### src/rtl/branch_predictor.sv
// rtl/branch_predictor.sv - direct-mapped BTB with saturating direction counters
// Optional statistics counters are built only when BP_STATS_EN is defined.
module branch_predictor #(
  parameter int ENTRIES = 16,
  parameter int CNT_W   = 2,
  parameter int XLEN    = 32
) (
  input  logic            clk,
  input  logic            reset,
  input  logic [XLEN-1:0] pcF,
  output logic            pred_takenF,
  output logic [XLEN-1:0] pred_pcF,
  input  logic            upd_valid,
  input  logic [XLEN-1:0] upd_pc,
  input  logic [XLEN-1:0] upd_target,
  input  logic            upd_taken,
  input  logic            upd_is_jump,
  input  logic            upd_pred_taken,
  input  logic [XLEN-1:0] upd_pred_pc,
  output logic            mispredict,
  output logic [XLEN-1:0] redirect_pc,
  input  logic            inval,
  output logic [31:0]     stat_branches,
  output logic [31:0]     stat_mispred
);

  localparam int IDX_W = $clog2(ENTRIES);
  localparam int TAG_W = XLEN - IDX_W - 2;
  localparam logic [CNT_W-1:0] CNT_MAX = {CNT_W{1'b1}};
  localparam logic [CNT_W-1:0] CNT_WT  = CNT_W'(1) << (CNT_W - 1);
  localparam logic [CNT_W-1:0] CNT_WNT = CNT_WT - CNT_W'(1);

  logic             r_valid  [ENTRIES];
  logic [TAG_W-1:0] r_tag    [ENTRIES];
  logic [XLEN-1:0]  r_target [ENTRIES];
  logic             r_jmp    [ENTRIES];
  logic [CNT_W-1:0] r_cnt    [ENTRIES];

  logic [IDX_W-1:0] w_f_idx;
  logic [TAG_W-1:0] w_f_tag;
  logic             w_f_hit;
  logic [IDX_W-1:0] w_u_idx;
  logic [TAG_W-1:0] w_u_tag;
  logic             w_u_hit;

  assign w_f_idx = pcF[IDX_W+1:2];
  assign w_f_tag = pcF[XLEN-1:IDX_W+2];
  assign w_u_idx = upd_pc[IDX_W+1:2];
  assign w_u_tag = upd_pc[XLEN-1:IDX_W+2];
  assign w_u_hit = r_valid[w_u_idx] && (r_tag[w_u_idx] == w_u_tag);

  // Fetch-side lookup: purely combinational from pcF and the table state
  always_comb begin
    w_f_hit     = r_valid[w_f_idx] && (r_tag[w_f_idx] == w_f_tag);
    pred_takenF = w_f_hit && (r_jmp[w_f_idx] || r_cnt[w_f_idx][CNT_W-1]);
    pred_pcF    = pred_takenF ? r_target[w_f_idx] : pcF + XLEN'(4);
  end

  // Execute-side misprediction detection and correct-path address
  always_comb begin
    mispredict  = upd_valid && ((upd_taken != upd_pred_taken) ||
                                (upd_taken && (upd_pred_pc != upd_target)));
    redirect_pc = upd_taken ? upd_target : upd_pc + XLEN'(4);
  end

  // Table training; invalidate takes priority and drops a concurrent update
  always_ff @(posedge clk or negedge reset) begin
    if (!reset) begin
      for (int i = 0; i < ENTRIES; i++) begin
        r_valid[i]  <= 1'b0;
        r_tag[i]    <= '0;
        r_target[i] <= '0;
        r_jmp[i]    <= 1'b0;
        r_cnt[i]    <= CNT_WNT;
      end
    end else if (inval) begin
      for (int i = 0; i < ENTRIES; i++) begin
        r_valid[i] <= 1'b0;
      end
    end else if (upd_valid) begin
      if (w_u_hit) begin
        if (upd_taken) begin
          if (r_cnt[w_u_idx] != CNT_MAX) begin
            r_cnt[w_u_idx] <= r_cnt[w_u_idx] + CNT_W'(1);
          end
          r_target[w_u_idx] <= upd_target;
          r_jmp[w_u_idx]    <= upd_is_jump;
        end else if (r_cnt[w_u_idx] != '0) begin
          r_cnt[w_u_idx] <= r_cnt[w_u_idx] - CNT_W'(1);
        end
      end else if (upd_taken) begin
        r_valid[w_u_idx]  <= 1'b1;
        r_tag[w_u_idx]    <= w_u_tag;
        r_target[w_u_idx] <= upd_target;
        r_jmp[w_u_idx]    <= upd_is_jump;
        r_cnt[w_u_idx]    <= CNT_WT;
      end
    end
  end

`ifdef BP_STATS_EN
  logic [31:0] r_stat_branches;
  logic [31:0] r_stat_mispred;

  // Event counters; they count updates even when inval drops them
  always_ff @(posedge clk or negedge reset) begin
    if (!reset) begin
      r_stat_branches <= '0;
      r_stat_mispred  <= '0;
    end else begin
      if (upd_valid)  r_stat_branches <= r_stat_branches + 32'd1;
      if (mispredict) r_stat_mispred  <= r_stat_mispred + 32'd1;
    end
  end

  assign stat_branches = r_stat_branches;
  assign stat_mispred  = r_stat_mispred;
`else
  assign stat_branches = 32'd0;
  assign stat_mispred  = 32'd0;
`endif

endmodule

### config.mk
export PLATFORM = ihp-sg13g2
export DESIGN_NAME = branch_predictor
export DESIGN_NICKNAME = d
export VERILOG_FILES = /design/src/rtl/branch_predictor.sv
export SDC_FILE = /design/constraint.sdc
export NUM_CORES = 2
export LEC_CHECK = 0
export ABC_AREA = 1
export BUFFER_PORTS_ARGS = -buffer_cell sg13g2_buf_2
export CAP_MARGIN = 20
export CORE_MARGIN = 20
export CORE_UTILIZATION = 59
export DETAILED_ROUTE_END_ITERATION = 8
export PLACE_DENSITY = 0.8
export SKIP_LAST_GASP = 1
export SLEW_MARGIN = 40
export SYNTH_ARGS = -nofsm -noshare
export SYNTH_HDL_FRONTEND = slang
export SYNTH_SLANG_ARGS = --single-unit
### constraint.sdc
create_clock -name clk -period 5.4 [get_ports clk]
set_input_delay 1.08 -clock clk [delete_from_list [all_inputs] [get_ports clk]]
set_output_delay 1.08 -clock clk [all_outputs]
set_load 0.05 [all_outputs]
* Word-level counts from Yosys, hierarchy flattened
Index checks and enable logic that the tools add are counted.
** Storage, ports and cells
- Register bits after elaboration :: 992
- Latch bits :: 0
- RAM bits :: 0
- ROM bits :: 0
- Bits of input ports :: 135
- Output and inout bits :: 130
- Logic and storage cells :: 167
- Memories kept :: 0
** Operators by class
- Add/subtract/negate cells :: 4
- Multiply operators :: 0
- Div/mod/pow operators :: 0
- Order comparisons :: 3
- Eq/ne operators :: 7
- Shift operators :: 0
- Multiplexer cells :: 48
- Bitwise logic cells :: 8
- Reductions and logical operators :: 17
** Operators with widths (count)
- $bwmux 512 :: 1
- $bwmux 416 :: 1
- $mux 32 :: 10
- $bmux 26 s4 :: 2
- $mux 26 :: 5
- $bmux 32 s4 :: 1
- $demux 32 s4 :: 1
- $demux 26 s4 :: 1
- $add 32x3->32 const B :: 2
- $bwmux 32 :: 2
- $mux 16 :: 4
- $eq 26x26->1 :: 2
- $ne 32x32->1 :: 1
- $or 16x16->16 :: 2
- $and 16x16->16 :: 1
- $bmux 2 s4 :: 2
- $bwmux 16 :: 1
- $not 16->16 :: 1
- $bmux 1 s4 :: 3
- $ge 5x5->1 const B :: 2
- $mux 2 :: 5
- $not 4->5 :: 2
- $reduce_bool 2->1 :: 5
- $demux 2 s4 :: 1
- other kinds (14) :: 29

* Longest topological paths before layout
- Depth in word-level cells :: 10
- Depth in mapped cells :: 25
- Gate-level depth less buffers :: 19

* Least setup slack after synthesis
Ideal clock, no wire load.
- Kind :: in2out
- From :: in pcF[2]
- To :: out pred_pcF[29]
- Data arrival time :: 3142 ps
- Data required time :: 4320 ps
- Setup slack :: 1178 ps
- Stages :: 18
- Path buffers :: 6
- Cell sequence :: buf_8 nand2_2 buf_4 nor2_2 nand4_1 buf_4 nor3_2 nand4_1 buf_4 nor3_2 nand4_1 buf_4 nor3_2 nand4_1 buf_4 nor2_2 a21oi_1 o21ai_1
** Between the ends
- Cells in the longest elaborated chain, start to end :: 8
- Elaborated cells on any way between the ends :: 22
- Those cells by class :: add/sub (1); eq/ne (1); mux (16); bitwise (1); reduce/logical (3)
** Ends and longest elaborated chain
- from (decl) :: line 10 : input logic [XLEN-1:0] pcF,
- $not 4->5 (implied by the code) :: line 54, 55, 56
- $bmux 26 s4 :: line 54 : w_f_hit = r_valid[w_f_idx] && (r_tag[w_f_idx] == w_f_tag);
- $mux 26 (implied by the code) (2 in series) :: line 54
- $eq 26x26->1 :: line 54
- $logic_and 1x1->1 :: line 54
- $logic_and 1x1->1 :: line 55 : pred_takenF = w_f_hit && (r_jmp[w_f_idx] || r_cnt[w_f_idx][CNT_W-1]);
- $mux 32 (*) :: line 56 : pred_pcF = pred_takenF ? r_target[w_f_idx] : pcF + XLEN'(4);
- to (decl) :: line 12 : output logic [XLEN-1:0] pred_pcF,
Every way passes the cells marked *; elsewhere a longest branch is shown, timed or not. The select of a mux whose other input is x is not followed.

* Worst setup path in the final report
- From :: in pcF[3]
- To :: out pred_pcF[27]
Same word-level chain as after synthesis.

==> flow_summary.ini <==
[routing]
via_per_inst = 7.68
wl_per_cell_um = 39.6
wirelength_um = 274000
drc = 0
drt_iter0_drc = 5949
dr.pass1.iters = 5
ant_nets = 0
via_count = 53001

[clocking]
clockBufferDepth = 4
cts-hold-fix-buffers = 0
clk_pin_slew_ns = 0.02
htreeDepth = 5
clockRootBuffer = buf_16
clk_latency_ns = 0.41
cts_tree = done
numCtsBuffers = 173
cts.sinks = 992

[hold_path]
hold_class = register to register

[setup_path]
r2r-end = r_tag[130]
crit_end = pred_pcF[27]
worst-r2r-cell-count = 17
crit_buf_inv = 9
path_max_fanout = 8
start_kind = input pin
crit_cells = 19
crit_type = input pin to output port
critPathRequiredTime_ns = 4.32
cp_top_family = buffers and inverters
cpPeakStageDelay_ns = 0.36
cpMostUsedCell = buf_1
crit_start = pcF[3]
reg2reg_setup_slack_ns = 2.19
critPathArrivalTime_ns = 4.10
cp_cell_sequence = buf_2 -> inv_1 -> nor2_2 -> buf_4 -> buf_1 -> buf_1 -> a22oi_1 -> a21oi_1 -> nor4_1 -> xor2_1 -> nand3_1 -> nor4_1 -> nand3_1 -> buf_1 -> buf_2 -> buf_1 -> nor4_2 -> a21oi_1 -> buf_2
worst_setup_path_end_kind = output port
cp_slowest_cell = nor4_1
r2r_start = r_tag[394]

[global_routing]
grt_max_degree = 17
grt_pass1_vias = 49003
global_route.usage.metal3_pct = 29.1
grt-busiest-layer = Metal2
grt.overflow.total = 0
metal2_usage_pct = 40.2
use_metal4_pct = 2.93
grt_use_total_pct = 17.9
grt_pass1_wl_um = 392000
antenna_found_initial = 0

[synth]
postSynthCellCount = 6162
synth_area_um2 = 93300
avgSynthCellArea_um2 = 15.1
synth.yosys.seq_area_share_pct = 52.1
ys_warn_count = 1
synth_top_area_cell = dfrbpq_1
synth_seq_cells = 992
ys_types = 30
yosysTopAreaCellShare_pct = 52.1
synthTopCellsByArea = dfrbpq_1 52%, nand2_1 10%, a22oi_1 6.7%

[floorplanning]
n_tap_cell = 0
die_area_um2 = 192000
start_util_pct = 59.7
num_rows = 104
io_pins = 265
chipWidth_um = 438
die_h_um = 438
core_um2 = 156000

[timing]
period_share_pct = 95.9
rsz0062_at_grt = false
worst_pin_slew_ns = 0.608
fanout_violations = 1
timing.hold.ws_ns = 0.288
max_slew_margin_pct = 75.7
final_hold_viol_count = 0
skew_ns = 0.0186
tns_ns = 0
fmax_mhz = 193
setup_viol = 0
drv_slew = 0
period_needed_ns = 5.18

[layout]
final_layout_size_suffix_gt1_share_pct = 7.05
antenna_cells_inserted = 0
syn2layout_area_growth_pct = 12.9
fillers = 7201
nets = 7038

[power_and_ir_drop]
peakVddDrop_mv = 6.51
p_leak_uw = 3.89
pwr_density_cell_nw_per_um2 = 200

[outcome]
outcome = finished, violations left
violations = max-fanout violations

[placement]
dp_hpwl_um = 210000
port_buffers = 200
routabilityCongestion = 0.642

[run]
drv_cap = 0
[cells in the final DEF, fill, tap and decap left out, types with 9 or more instances in the layout]
master and n:
a21o_1 17, a21oi_1 555, a221oi_1 92, a22oi_1 579, and2_1 11, and3_1 13
buf_1 914, buf_16 177, buf_2 263, buf_4 9, buf_8 12, dfrbpq_1 992
inv_1 202, nand2_1 1323, nand2b_1 18, nand3_1 329, nand4_1 90, nor2_1 496
nor2_2 10, nor2b_1 47, nor3_1 52, nor4_1 22, o21ai_1 545, tielo 64
xnor2_1 38
[metrics by stage]
step | cells | util (%) | setup slack (ns) | instance area [µm²] | power, µW
floorplan | 6225 | - | 1.18 | 93800 | 13000
global placement | 6726 | 62.2 | 0.0657 | 97300 | 13700
detailed placement | 6726 | 62.2 | 0.0195 | 97300 | 13800
CTS | 6903 | 67.4 | 0.00808 | 105000 | 20900
global route | 6905 | 67.4 | 0.0480 | 105000 | 21500
finish | 6905 | 67.4 | 0.220 | 105000 | 21100
[power by group]
group | switching [µW] | internal, µW
Combinational | 1300 | 661
Clock | 2370 | 4770
Sequential | 529 | 11400
Total | 4200 | 16900
[metal layers]
metal,share of wire (%),wire length (µm)
Metal4,13,35400
Metal3,45,123000
Metal2,41,112000
Metal5,1.2,3380
[registers in the layout, summed over array words and instances (netlist names)]
register and flops:
r_valid 16, r_cnt 32, r_jmp 16, r_tag 416
r_target 512
[cell families (layout without fill, tap and decap cells)]
family	count (synthesis)	after routing	synth area share, %
xor gates and xnor gates	44	44	0.685
AOI/OAI and AO/OA	1788	1788	19.1
and+or+nand+nor	2440	2440	20.6
other	1	64	0.00778
DFF	992	992	52.1
buffers and inverters	897	1577	7.54
[worst reg2reg max path, stage by stage, from the launching register on]
cell	delay (ns)
dfrbpq_1	0.20
a22oi_1	0.11
nand2_1	0.07
a22oi_1	0.13
nand2_1	0.10
xnor2_1	0.28
nand2_1	0.14
nor2_1	0.08
nand4_1	0.11
nor2_1	0.41
nand2_1	0.16
nand3_1	0.08
nor2_1	0.17
buf_1	0.19
nand2_1	0.35
buf_1	0.33
nand2_1	0.11
nand2_1	0.04
[layout make-up]
type / count / area [µm²] / share of cell area (%)
sequential: 992 / 48600 / 46.1
multi-input combinational: 4272 / 37700 / 35.8
timing repair buffer: 1198 / 9430 / 8.95
clock buffer: 177 / 8030 / 7.62
inverter: 202 / 1100 / 1.04
tie: 64 / 464 / 0.441
[Yosys cell counts, drive strengths merged]
master / number
a21oi: 555
xor2: 6
or2: 2
inv: 202
tielo: 1
nor4: 25
nor2b: 47
nand3: 329
and4: 3
and3: 13
nand2b: 18
a22oi: 579
nor3: 59
nand2: 1329
nor2: 506
a221oi: 92
and2: 11
xnor2: 38
nand3b: 8
nand4: 90
buf: 695
dfrbpq: 992
a21o: 17
o21ai: 545
[timing repair]
| action | in CTS | in global routing |
|---|---|---|
| setup endpoints to repair | 1 | 7 |
| cloned | 0 | 0 |
| gates resized for setup | 1 | 5 |
| setup buffers | 0 | 2 |
| pin swaps | 0 | 1 |
[worst min-delay path by stage]
stage | startpoint | endpoint | slack (ns) | cells after the start
finish | r_target[331] | r_target[331] | 0.29 | 2
global route | r_target[106] | r_target[106] | 0.30 | 2
CTS | r_target[295] | r_target[295] | 0.29 | 2
detailed placement | r_target[306] | r_target[306] | 0.28 | 2
global placement | r_cnt[20] | r_cnt[20] | 0.28 | 2
floorplan | r_cnt[0] | r_cnt[0] | 0.27 | 2
No activity file was read; power rests on OpenSTA's default activity.
